$ cat src/rtl/rtc_pkg.sv
// Shared types and constants for the RTC time-set controller.
// Holds the FSM state enum, field indices and parameter defaults.
package rtc_pkg;

    typedef enum logic [1:0] {
        StRun       = 2'd0,
        StSetIdle   = 2'd1,
        StSetHold   = 2'd2,
        StSetRepeat = 2'd3
    } set_state_e;

    localparam int unsigned SEC = 0;
    localparam int unsigned MIN = 1;
    localparam int unsigned HR  = 2;

    localparam int unsigned SampleDivDef = 49999;
    localparam int unsigned DebDepthDef  = 8;
    localparam int unsigned RepeatDlyDef = 500;
    localparam int unsigned RepeatPerDef = 100;

    // Hours beat minutes beat seconds when presses land together.
    function automatic logic [1:0] field_sel(logic [2:0] press);
        if (press[HR]) begin
            return 2'(HR);
        end else if (press[MIN]) begin
            return 2'(MIN);
        end
        return 2'(SEC);
    endfunction

endpackage

$ cat src/rtl/button_debouncer.sv
// Two-flop synchroniser followed by a sample-tick debouncer; the output level
// changes only after DEB_DEPTH consecutive samples disagree with it.
module button_debouncer
    import rtc_pkg::*;
#(
    parameter int unsigned DEB_DEPTH = DebDepthDef
) (
    input  logic clk,
    input  logic rst_n,
    input  logic raw,
    input  logic sample_tick,
    output logic level
);

    localparam int unsigned CntW = $clog2(DEB_DEPTH + 1);

    logic            sync1_q, sync2_q;
    logic            level_q, level_d;
    logic [CntW-1:0] cnt_q, cnt_d;

    always_ff @(posedge clk or negedge rst_n) begin
        if (!rst_n) begin
            sync1_q <= 1'b1;
            sync2_q <= 1'b1;
            level_q <= 1'b1;
            cnt_q   <= '0;
        end else begin
            sync1_q <= raw;
            sync2_q <= sync1_q;
            level_q <= level_d;
            cnt_q   <= cnt_d;
        end
    end

    always_comb begin
        level_d = level_q;
        cnt_d   = cnt_q;
        if (sample_tick) begin
            if (sync2_q == level_q) begin
                cnt_d = '0;
            end else if (cnt_q == CntW'(DEB_DEPTH - 1)) begin
                level_d = sync2_q;
                cnt_d   = '0;
            end else begin
                cnt_d = cnt_q + CntW'(1);
            end
        end
    end

    assign level = level_q;

endmodule

$ cat src/rtl/rtc_set_ctrl.sv
// Manual time-set controller: debounces three field buttons, runs the set FSM
// with hold-to-repeat, and drives registered increment/clear/blink strobes.
module rtc_set_ctrl
    import rtc_pkg::*;
#(
    parameter int unsigned SAMPLE_DIV = SampleDivDef,
    parameter int unsigned DEB_DEPTH  = DebDepthDef,
    parameter int unsigned REPEAT_DLY = RepeatDlyDef,
    parameter int unsigned REPEAT_PER = RepeatPerDef
) (
    input  logic       clock50MHz,
    input  logic       resetn,
    input  logic [2:0] push_button,
    input  logic       man_switch,
    input  logic       tick_1hz,
    output logic       run_en,
    output logic       inc_sec,
    output logic       inc_min,
    output logic       inc_hr,
    output logic       clr_sec,
    output logic       blink,
    output logic [1:0] set_state
);

    localparam int unsigned DivW   = $clog2(SAMPLE_DIV + 2);
    localparam int unsigned RepMax = (REPEAT_DLY > REPEAT_PER) ? REPEAT_DLY : REPEAT_PER;
    localparam int unsigned RepW   = $clog2(RepMax + 1);

    logic [DivW-1:0] div_q;
    logic            sample_tick;
    logic            man_s1_q, man_s2_q;
    logic [2:0]      level, level_prev_q, press;
    logic            active_rel;
    set_state_e      state_q, state_d;
    logic [1:0]      active_q, active_d;
    logic [RepW-1:0] rep_q, rep_d;
    logic            fire;
    logic [2:0]      inc_q, inc_d;
    logic            clr_q, clr_d, run_en_q, run_en_d, blink_q, blink_d;

    assign sample_tick = (div_q == DivW'(SAMPLE_DIV));

    button_debouncer #(.DEB_DEPTH(DEB_DEPTH)) u_deb_sec (
        .clk(clock50MHz), .rst_n(resetn), .raw(push_button[SEC]),
        .sample_tick(sample_tick), .level(level[SEC])
    );
    button_debouncer #(.DEB_DEPTH(DEB_DEPTH)) u_deb_min (
        .clk(clock50MHz), .rst_n(resetn), .raw(push_button[MIN]),
        .sample_tick(sample_tick), .level(level[MIN])
    );
    button_debouncer #(.DEB_DEPTH(DEB_DEPTH)) u_deb_hr (
        .clk(clock50MHz), .rst_n(resetn), .raw(push_button[HR]),
        .sample_tick(sample_tick), .level(level[HR])
    );

    // Buttons are active-low, so a press is a debounced 1->0 edge.
    assign press = level_prev_q & ~level;
    assign active_rel = (active_q == 2'(HR))  ? level[HR]  :
                        (active_q == 2'(MIN)) ? level[MIN] : level[SEC];

    always_ff @(posedge clock50MHz or negedge resetn) begin
        if (!resetn) begin
            div_q        <= '0;
            man_s1_q     <= 1'b0;
            man_s2_q     <= 1'b0;
            level_prev_q <= 3'b111;
            state_q      <= StRun;
            active_q     <= 2'(SEC);
            rep_q        <= '0;
            inc_q        <= 3'b000;
            clr_q        <= 1'b0;
            run_en_q     <= 1'b1;
            blink_q      <= 1'b1;
        end else begin
            div_q        <= sample_tick ? '0 : div_q + DivW'(1);
            man_s1_q     <= man_switch;
            man_s2_q     <= man_s1_q;
            level_prev_q <= level;
            state_q      <= state_d;
            active_q     <= active_d;
            rep_q        <= rep_d;
            inc_q        <= inc_d;
            clr_q        <= clr_d;
            run_en_q     <= run_en_d;
            blink_q      <= blink_d;
        end
    end

    // Leaving set mode outranks every other transition in the set states.
    always_comb begin
        state_d  = state_q;
        active_d = active_q;
        rep_d    = rep_q;
        fire     = 1'b0;
        case (state_q)
            StRun: begin
                if (man_s2_q) state_d = StSetIdle;
            end
            StSetIdle: begin
                if (!man_s2_q) begin
                    state_d = StRun;
                end else if (|press) begin
                    active_d = field_sel(press);
                    rep_d    = '0;
                    fire     = 1'b1;
                    state_d  = StSetHold;
                end
            end
            StSetHold: begin
                if (!man_s2_q) begin
                    state_d = StRun;
                end else if (active_rel) begin
                    state_d = StSetIdle;
                end else if (sample_tick) begin
                    if (rep_q == RepW'(REPEAT_DLY - 1)) begin
                        rep_d   = '0;
                        fire    = 1'b1;
                        state_d = StSetRepeat;
                    end else begin
                        rep_d = rep_q + RepW'(1);
                    end
                end
            end
            StSetRepeat: begin
                if (!man_s2_q) begin
                    state_d = StRun;
                end else if (active_rel) begin
                    state_d = StSetIdle;
                end else if (sample_tick) begin
                    if (rep_q == RepW'(REPEAT_PER - 1)) begin
                        rep_d = '0;
                        fire  = 1'b1;
                    end else begin
                        rep_d = rep_q + RepW'(1);
                    end
                end
            end
            default: state_d = StRun;
        endcase
    end

    always_comb begin
        inc_d    = fire ? (3'b001 << active_d) : 3'b000;
        clr_d    = (state_q == StRun) && (state_d == StSetIdle);
        run_en_d = (state_d == StRun);
        if (state_d == StRun || state_q == StRun) begin
            blink_d = 1'b1;
        end else if (tick_1hz) begin
            blink_d = ~blink_q;
        end else begin
            blink_d = blink_q;
        end
    end

    assign inc_sec   = inc_q[SEC];
    assign inc_min   = inc_q[MIN];
    assign inc_hr    = inc_q[HR];
    assign clr_sec   = clr_q;
    assign run_en    = run_en_q;
    assign blink     = blink_q;
    assign set_state = state_q;

endmodule

$ cat config.mk
export PLATFORM = asap7
export DESIGN_NAME = rtc_set_ctrl
export DESIGN_NICKNAME = d
export VERILOG_FILES = /design/src/rtl/rtc_pkg.sv /design/src/rtl/button_debouncer.sv /design/src/rtl/rtc_set_ctrl.sv
export SDC_FILE = /design/constraint.sdc
export NUM_CORES = 1
export LEC_CHECK = 0
export ABC_AREA = 1
export BUFFER_PORTS_ARGS = -buffer_cell BUFx2_ASAP7_75t_R
export CAP_MARGIN = 10
export CORE_UTILIZATION = 35
export CORNER = WC
export CTS_CLUSTER_DIAMETER = 10
export DETAILED_ROUTE_END_ITERATION = 10
export PLACE_DENSITY = 0.52
export SKIP_CTS_REPAIR_TIMING = 1
export SLEW_MARGIN = 10
export SYNTH_ARGS = -nofsm -noshare
export SYNTH_HDL_FRONTEND = slang
export SYNTH_SLANG_ARGS = --single-unit
export TNS_END_PERCENT = 100
$ cat constraint.sdc
# times in ps, capacitances in fF
create_clock -name clock50MHz -period 520 [get_ports clock50MHz]
set_input_delay 104 -clock clock50MHz [delete_from_list [all_inputs] [get_ports clock50MHz]]
set_output_delay 104 -clock clock50MHz [all_outputs]
set_load 2 [all_outputs]
==> metrics.md, run 1 <==
| Metric | Value |
|---|---|
| Status | `completed` |
| Hold Path Class | `in2reg` |
| Leak Pwr | `554 nW` |
| Area share of the largest cell type after synthesis | `0.498` |
| HPWL Detailed | `about 500 um` |
| ANT nets after route | `0` |
| Top cell type by total area after synthesis | `DFFASRHQNx1` |
| Max Fclk | `around 2.1 GHz` |
| RSZ-0062 raised after global routing | `false` |
| Clk_skew | `approximately 6.3 ps` |
| Final Critical Period | `roughly 470 ps` |
| Post-DP Area | `~52 um^2` |
| Post-Route WL | `slightly below 700 um` |
| Flops & latches, synth | `61` |
| CP startpoint kind | `flip-flop` |
| CTS Root Cell | `BUFx4` |
| Per-cell routed wire length | `~1.4 um` |
| Worst Path Required | `about 580 ps` |
| Most common cell in the netlist | `DFFASRHQNx1` |
| Core area | `between 100 and 150 um^2` |
| Die area | `183 um^2` |
| Post-synthesis cell count | `320` |
| CP max stage cell | `DFFASRHQNx1` |
| Final setup viols | `0` |
| # diodes | `0` |
| Fillers | `700` |
| Starting DRC count in detailed routing | `31` |
| Fin nets | `between 400 and 500` |
| GRT Overall Usage | `0.0531` |
| IO Pins | `15` |
| Crit-path max FO | `19` |
| Setup TNS Final | `0 ps` |
| Main combinational cell family by area after synthesis | `simple AND/OR/NAND/NOR gates` |
| First-pass GRT wire length | `approximately 1200 um` |
| Power Density | `between 2000 and 3000 mW/mm^2` |
| Initial core utilization | `0.358` |
| Layout Area Growth over Synthesis | `17.3%` |
| Clock buffer depth | `2` |
| Syn. warnings | `1` |
| Library cells used by synthesis | `31` |
| Vias | `2743` |
| CP Capture Type | `flip-flop` |
| Die Span Y | `13.5 um` |
| Post-route worst hold slack | `approximately 11 ps` |
| 1st-pass router iterations | `4` |
| Worst-path cell chain | `INVx4 > NOR2x2 > INVx2 > OAI21x1 > NOR2x1 > INVx2 > NAND2x1 > INVx1 > AOI21x1 > BUFx5 > NAND2x1 > OAI21x1` |
| # rows | `between 40 and 50` |
| Clock latency on the worst-skew pair | `91 ps` |
| Number of port buffers | `14` |
| Slew Limit Fails | `0` |
| Worst-margin pin slew | `127 ps` |
| Synth top area cells | `DFFASRHQNx1, NAND2x1, XOR2x2` |
| Htree depth | `3` |
| CTS buffer count | `9` |
| Rel. slew slack | `0.602` |
| Final hold violation count | `0` |
| Overflow after GRT | `0` |
| Via/cell ratio | `about 5.5` |
| Final Instance Area | `54.5 um^2` |
| Simple-Gate Fraction of Synth Area | `0.224` |
| Largest net degree at the start of global routing | `24` |
| Remaining DRCs | `0` |
| Async set or reset register ratio after synthesis | `1.00` |
| Max cap viols | `0` |
| Sequential fraction of the synthesis area | `0.498` |
| Vias in the first global route | `between 2000 and 3000` |
| Post-synthesis compound-gate area fraction | `0.138` |
| Worst Path Arrival | `530 ps` |
| Top FF cell, synth | `DFFASRHQNx1` |
| Die width | `approximately 14 um` |
| CTS clk-pin slew, worst paths | `32 ps` |
| Share of cells above drive strength 1 | `0.250` |
| CTS sink count | `61` |
| Worst vdd ir | `around 1000 uV` |
| Syn avg cell area | `0.145 um^2` |
| Setup CP Type | `reg2reg` |
| XOR/XNOR Fraction of Synth Area | `0.0553` |
| Synth cell count leaders | `DFFASRHQNx1, INVx1, NAND2x1` |
| Final worst-path cycle share | `0.904` |
| Max stage delay on crit path | `124 ps` |
| Adder-Cell Fraction of Synth Area | `0.00283` |
| Post-Synthesis Cell Area | `around 46 um^2` |
| GPL Wtd Cong | `roughly 0.5` |
| TritonCTS clock tree | `done` |
==> state kept, by name, summed over array words and instances (netlist names), 2 cells and up <==
| register | cells |
|---|---|
| u_deb_sec.cnt_q | 4 |
| active_q | 2 |
| set_state | 2 |
| level_prev_q | 3 |
| rep_q | 9 |
| inc_q | 3 |
| div_q | 16 |
| u_deb_min.cnt_q | 4 |
| u_deb_hr.cnt_q | 4 |
==> routing by layer <==
layer / routed length [um] / GRT usage / vias up
M1: - / - / 1106
M2: 290 / 0.116 / 1552
M3: 338 / 0.102 / 60
M4: 28 / 0.0166 / 25
M5: 24 / 0.0275 / 0
M6: 0 / 0 / 0
M7: 0 / 0 / -
==> placed cells by master, fill, tap and decap left out, drive strengths merged, types with 4 or more instances in the layout <==
master | Yosys | layout
NOR2 | 26 | 26
NAND3 | 4 | 4
XOR2 | 16 | 16
INV | 68 | 72
AND4 | 4 | 4
OAI21 | 18 | 18
AOI21 | 7 | 7
AND3 | 14 | 14
BUF | 4 | 32
DFFASRHQN | 61 | 61
OR2 | 5 | 5
NAND2 | 34 | 34
OA21 | 14 | 14
TIEHI | 1 | 61
AND2 | 14 | 14
AO21 | 19 | 19
==> worst paths after layout <==
path | to | cells past startpoint | startpoint | slack [ps]
min in group asynchronous | rep_q[3] | 1 | resetn | 18
min | man_s1_q | 1 | man_switch | 11
max in group asynchronous | u_deb_min.sync2_q | 2 | resetn | 371
max | rep_q[4] | 12 | u_deb_hr.level | 50
max reg2reg | rep_q[4] | 12 | u_deb_hr.level | 50
min reg2reg | u_deb_sec.sync2_q | 1 | u_deb_sec.sync1_q | 67
==> worst max-delay path, delay by kind of cell, from the launching register on <==
kind | cells | cell delay, ps
simple gates | 4 | 107
flops | 1 | 124
compound gates | 3 | 53
buf+inv | 5 | 148
==> cell type report <==
type,count,area [um^2],area share
Clock buffer,12,1.50,0.0276
Clock inverter,4,0.335,0.00616
Inverter,68,3.18,0.0584
Multi-Input combinational cell,186,19.5,0.359
Sequential cell,61,23.1,0.425
Tap cell,84,2.45,0.0450
Tie cell,61,2.67,0.0490
Timing Repair Buffer,20,1.66,0.0305
==> kinds of logic (layout without fill, tap and decap cells) <==
group,count (synthesis),count (layout)
DFF,61,61
AOI/OAI and AO/OA,61,61
and+or+nand+nor,108,108
adders and majority gates,1,1
xor gates and xnor gates,16,16
other,1,61
buffers and inverters,72,104
==> stage by stage <==
| stage | total power [W] | setup slack [ps] | utilization | instances |
|---|---|---|---|---|
| floorplan | 0.0000745 | 77.5 | - | 380 |
| global placement | 0.0000786 | 54.2 | 0.404 | 478 |
| detailed placement | 0.0000787 | 53.6 | 0.404 | 478 |
| CTS | 0.000165 | 49.1 | 0.418 | 494 |
| global route | 0.000171 | 24.0 | 0.419 | 496 |
| finish | 0.000163 | 50.1 | 0.419 | 496 |
==> report_power, final <==
part	total (W)	switching [W]	internal, W	leakage [nW]
clock	0.0000863	0.0000415	0.0000448	31.9
combinational	0.00000965	0.00000648	0.00000277	401
sequential	0.0000673	0.000000559	0.0000666	122
Power figures use the tool's default switching activity.
==> run 2: changes to the inputs <==
==> constraint.sdc (replaced) <==
# times in ps, capacitances in fF
create_clock -name clock50MHz -period 520 [get_ports clock50MHz]
set_input_delay 0 -clock clock50MHz [delete_from_list [all_inputs] [get_ports clock50MHz]]
set_output_delay 0 -clock clock50MHz [all_outputs]
set_load 2 [all_outputs]
==> run 2 against run 1 <==
  * Utilization increased by 1.3 points
  * Sequential power hardly changed
  * Clock power up 3.4%
  * Global-route usage about the same
  * Fmax is 0.10% higher
  * Wire length increased by 6.4%
  * Sequential cell count is the same
  * Largest cell class unchanged
==> metrics.md, run 2 (same netlist as run 1, synthesis figures left out) <==
| Metric | Value |
|---|---|
| Status | `completed` |
| Sw Ratio | `0.281` |
| Final worst-path cycle share | `0.903` |
| Max Fclk | `2.13 GHz` |
| Vias in the first global route | `approximately 2700` |
| Largest net degree at the start of global routing | `35` |
| # diodes | `0` |
| Max cap viols | `0` |
| Largest register FFs | `16` |
| GRT Overall Usage | `0.0533` |
| Top Metal Used | `M5` |
| Post-route M2 wirelength | `between 200 and 300 um` |
| CTS buffer count | `9` |
| CTS clk-pin slew, worst paths | `32 ps` |
| Clock latency on the worst-skew pair | `approximately 90 ps` |
| Core area | `between 100 and 150 um^2` |
| Sequential share of power | `0.400` |
| WL M3 | `approximately 370 um` |
| CTS Root Cell | `BUFx4` |
| Post-Route WL | `approximately 730 um` |
| # rows | `42` |
| Worst Path Required | `roughly 580 ps` |
| RSZ-0062 raised after global routing | `false` |
| ANT nets after route | `0` |
| Int Pwr | `0.000121 W` |
| Crit-path max FO | `19` |
| Clk_skew | `about 6.5 ps` |
| NetSw | `approximately 0.000047 W` |
| Fin nets | `approximately 440` |
| Leak Pwr | `~580 nW` |
| CTS sink count | `61` |
| 1st-pass router iterations | `3` |
| Per-cell routed wire length | `between 1 and 1.5 um` |
| Final setup viols | `0` |
| Initial core utilization | `0.358` |
| Setup TNS Final | `0 ps` |
| Slew Limit Fails | `0` |
| Most frequent cells in the layout | `DFFASRHQNx1, TIEHIx1, INVx1` |
| Via/cell ratio | `approximately 5.5` |
| CP startpoint kind | `flip-flop` |
| Die Span Y | `~14 um` |
| Die width | `~14 um` |
| Vias | `about 2900` |
| M4 WL | `around 35 um` |
| Overflow after GRT | `0` |
| IO Pins | `15` |
| Worst-margin pin slew | `approximately 100 ps` |
| Largest Register | `div_q` |
| Clk pwr share | `0.530` |
| Htree depth | `3` |
| GPL Wtd Cong | `between 0.5 and 0.6` |
| Clock buffer depth | `2` |
| Rel. slew slack | `0.687` |
| First-pass GRT wire length | `1210 um` |
| Number of port buffers | `14` |
| Hold Path Class | `in2async` |
| Final Instance Area | `~56 um^2` |
| HPWL Detailed | `519 um` |
| Die area | `approximately 180 um^2` |
| Final hold violation count | `0` |
| Worst Path Arrival | `529 ps` |
| Worst vdd ir | `~950 uV` |
| Final Critical Period | `between 400 and 500 ps` |
| Post-DP Area | `between 50 and 60 um^2` |
| Remaining DRCs | `0` |
| Setup CP Type | `reg2reg` |
| Power Density | `3000 mW/mm^2` |
| Logic pwr share | `0.071` |
| TritonCTS clock tree | `done` |
| Top Registers | `div_q (16), rep_q (9)` |
| Layout Area Growth over Synthesis | `20.8%` |
| Starting DRC count in detailed routing | `44` |
| Share of cells above drive strength 1 | `0.288` |
| CP Capture Type | `flip-flop` |
[run 2: cell types whose count changed in the layout (fill, tap and decap cells not counted), sizes merged]
| cell | previous run | this run |
|---|---|---|
| BUF | 32 | 56 |
| INV | 72 | 70 |
[run 2: metrics by stage]
stage                     utilization  std cells  setup slack, ps  hold slack [ps]  power [W]
after floorplan                     -        380             77.5            -42.8  0.0000745
after global placement          0.403        478             53.6             6.72  0.0000784
after detailed placement        0.403        478             54.6             6.89  0.0000785
after CTS                       0.418        494             48.6            -97.3   0.000168
after global routing            0.432        518             30.5             1.57   0.000175
final                           0.432        518             50.5             4.74   0.000168
[run 2: final timing paths]
path | start | to | slack, ps | cells after the start
setup / recovery | u_deb_hr.level | rep_q[2] | 51 | 12
hold / removal | resetn | rep_q[2] | 5 | 5
setup reg to reg | u_deb_hr.level | rep_q[2] | 51 | 12
hold reg to reg | u_deb_hr.sync1_q | u_deb_hr.sync2_q | 68 | 1
max in group asynchronous | resetn | u_deb_min.sync1_q | 417 | 6
min in group clock50MHz | man_switch | man_s1_q | 11 | 5
[run 2: power by group through the flow]
stage               registers, W  clock network [W]    logic, W
floorplan              0.0000691                  0  0.00000544
detailed placement     0.0000692                  0  0.00000930
CTS                    0.0000673          0.0000911  0.00000933
global placement       0.0000691                  0  0.00000931
global route           0.0000673          0.0000949   0.0000129
finish                 0.0000673          0.0000892   0.0000119
[run 2: final cells by class]
cell class              count  area (um^2)
well taps                  84         2.45
clock inverters             2        0.146
repair buffers             42         3.24
multi-input cells         186         19.5
fillers                   686         73.7
flip-flops and latches     61         23.1
clock buffers              14         1.75
inverters                  68         3.18
tie cells                  61         2.67
[run 2: layer usage]
metal  track usage  up-vias
M7               0        -
M6               0        0
M5          0.0261        0
M4          0.0181       24
M3           0.104       72
M2           0.114     1614
M1               -     1150
[run 2: critical path, cell delays in order, from the launching register on]
cell and delay, ps:
DFFASRHQNx1 124, INVx4 29, NOR2x2 23, INVx2 18, OAI21x1 18, NOR2x1 26, INVx2 19, NAND2x1 30
INVx1 23, AOI21x1 20, BUFx5 60, NAND2x1 28, OAI21x1 15
==> run 3: changes to the inputs <==
==> constraint.sdc (replaced) <==
# times in ps, capacitances in fF
create_clock -name clock50MHz -period 530 [get_ports clock50MHz]
set_input_delay 0 -clock clock50MHz [delete_from_list [all_inputs] [get_ports clock50MHz]]
set_output_delay 0 -clock clock50MHz [all_outputs]
set_load 2 [all_outputs]
==> run 3 against run 2 <==
  * Sequential share of layout area stayed put
  * Highest routed layer unchanged
  * Worst setup slack improved by 11 ps
  * Critical path depth stayed put
  * Combinational power down 3%
  * Hold slack gained 7.3 ps
  * Cell count fell by 0.19%
  * Cell area stayed put
  * Global-route usage down 0.054 points
  * Largest power group unchanged
==> metrics.md, run 3 (same netlist as run 1, synthesis figures left out) <==
| Metric | Value |
|---|---|
| Status | `completed` |
| Die area | `around 180 um^2` |
| First-pass GRT wire length | `between 1000 and 1500 um` |
| Dpl cells | `478` |
| Hold Path Class | `in2reg` |
| Final Instance Area | `between 50 and 60 um^2` |
| Largest register FFs | `16` |
| Largest Register | `div_q` |
| Post-route worst hold slack | `about 12 ps` |
| Clock buffer depth | `2` |
| CTS clk-pin slew, worst paths | `roughly 30 ps` |
| Share of cells above drive strength 1 | `0.286` |
| Setup TNS Final | `0 ps` |
| Clock latency on the worst-skew pair | `between 90 and 100 ps` |
| Worst Path Arrival | `between 500 and 600 ps` |
| Final hold violation count | `0` |
| CTS buffer count | `9` |
| CP Capture Type | `flip-flop` |
| Vias in the first global route | `between 2000 and 3000` |
| Overflow after GRT | `0` |
| Largest net degree at the start of global routing | `41` |
| CTS Root Cell | `BUFx4` |
| GPL Wtd Cong | `roughly 0.51` |
| Worst-margin pin slew | `between 150 and 200 ps` |
| Setup CP Type | `reg2reg` |
| Worst vdd ir | `1020 uV` |
| Vias | `between 2000 and 3000` |
| Via/cell ratio | `roughly 5.5` |
| Final Critical Period | `469 ps` |
| Most frequent cells in the layout | `DFFASRHQNx1, TIEHIx1, INVx1` |
| Crit-path max FO | `19` |
| Power Density | `3030 mW/mm^2` |
| Max cap viols | `0` |
| Number of port buffers | `14` |
| IO Pins | `15` |
| Util after Layout | `0.432` |
| Top Registers | `div_q (16), rep_q (9)` |
| Remaining DRCs | `0` |
| Starting DRC count in detailed routing | `38` |
| Rel. slew slack | `0.429` |
| CP startpoint kind | `flip-flop` |
| Post-Route WL | `around 730 um` |
| R2r setup slk | `61 ps` |
| Clk_skew | `between 5 and 6 ps` |
| GRT Overall Usage | `0.0528` |
| TritonCTS clock tree | `done` |
| Htree depth | `3` |
| Die Span Y | `13.5 um` |
| Die width | `13.5 um` |
| Initial core utilization | `0.358` |
| Final worst-path cycle share | `0.884` |
| Final Non-Filler Cells | `517` |
| Fin nets | `around 440` |
| Core area | `130 um^2` |
| Leak Pwr | `a little under 600 nW` |
| Worst Path Required | `around 590 ps` |
| CTS sink count | `61` |
| RSZ-0062 raised after global routing | `false` |
| # rows | `42` |
| Post-DP Area | `52.3 um^2` |
| Layout Area Growth over Synthesis | `20.8%` |
| ANT nets after route | `0` |
| Max Fclk | `approximately 2.1 GHz` |
| # diodes | `0` |
| Final setup viols | `0` |
| 1st-pass router iterations | `4` |
| Fillers | `~690` |
| Slew Limit Fails | `0` |
| Per-cell routed wire length | `approximately 1.4 um` |
| HPWL Detailed | `504 um` |
[run 3: changes by cell type in the layout (fill, tap and decap cells not counted), sizes merged]
| cell | previous run | this run |
|---|---|---|
| INV | 70 | 69 |
[run 3: final timing paths]
path / end / cells past startpoint / startpoint
worst min-delay path: u_deb_sec.sync1_q / 5 / push_button[0]
min in group asynchronous: rep_q[7] / 5 / resetn
worst min register to register: run_en / 0 / man_s2_q
worst max-delay path: rep_q[5] / 12 / u_deb_hr.level
max in group asynchronous: run_en / 5 / resetn
worst max register to register: rep_q[5] / 12 / u_deb_hr.level
[run 3: report_power, final]
group | total, W | internal (W) | switching (W)
combinational | 0.0000115 | 0.00000413 | 0.00000696
clock | 0.0000923 | 0.0000552 | 0.0000371
sequential | 0.0000661 | 0.0000654 | 0.000000559
[run 3: layout make-up]
type | count | area (um^2) | area share
sequential | 61 | 23.1 | 0.412
multi-input combinational | 186 | 19.5 | 0.348
inverter | 68 | 3.18 | 0.0567
timing repair buffer | 42 | 3.12 | 0.0556
tie | 61 | 2.67 | 0.0476
tap | 84 | 2.45 | 0.0437
clock buffer | 14 | 1.94 | 0.0346
clock inverter | 1 | 0.0729 | 0.00130
[run 3: worst max-delay path, cell delays in order (launching register included)]
cell and delay (ps):
DFFASRHQNx1 121, INVx4 28, NOR2x2 23, INVx2 18
OAI21x1 18, NOR2x1 26, INVx2 19, NAND2x1 30
INVx1 23, AOI21x1 20, BUFx5 59, NAND2x1 28
OAI21x1 15
[run 3: per-layer routing]
layer	track usage	vias to the layer above	routed length [um]
M2	0.113	1590	306
M7	0	-	0
M4	0.0168	25	30
M1	-	1149	-
M6	0	0	0
M3	0.103	67	366
M5	0.0275	0	26
[run 3: stage by stage]
step / power (W) / setup slack [ps]
global placement: 0.0000768 / 66.7
finish: 0.000170 / 61.4
global route: 0.000176 / 37.4
detailed placement: 0.0000769 / 66.7
CTS: 0.000170 / 63.5
floorplan: 0.0000731 / 87.5
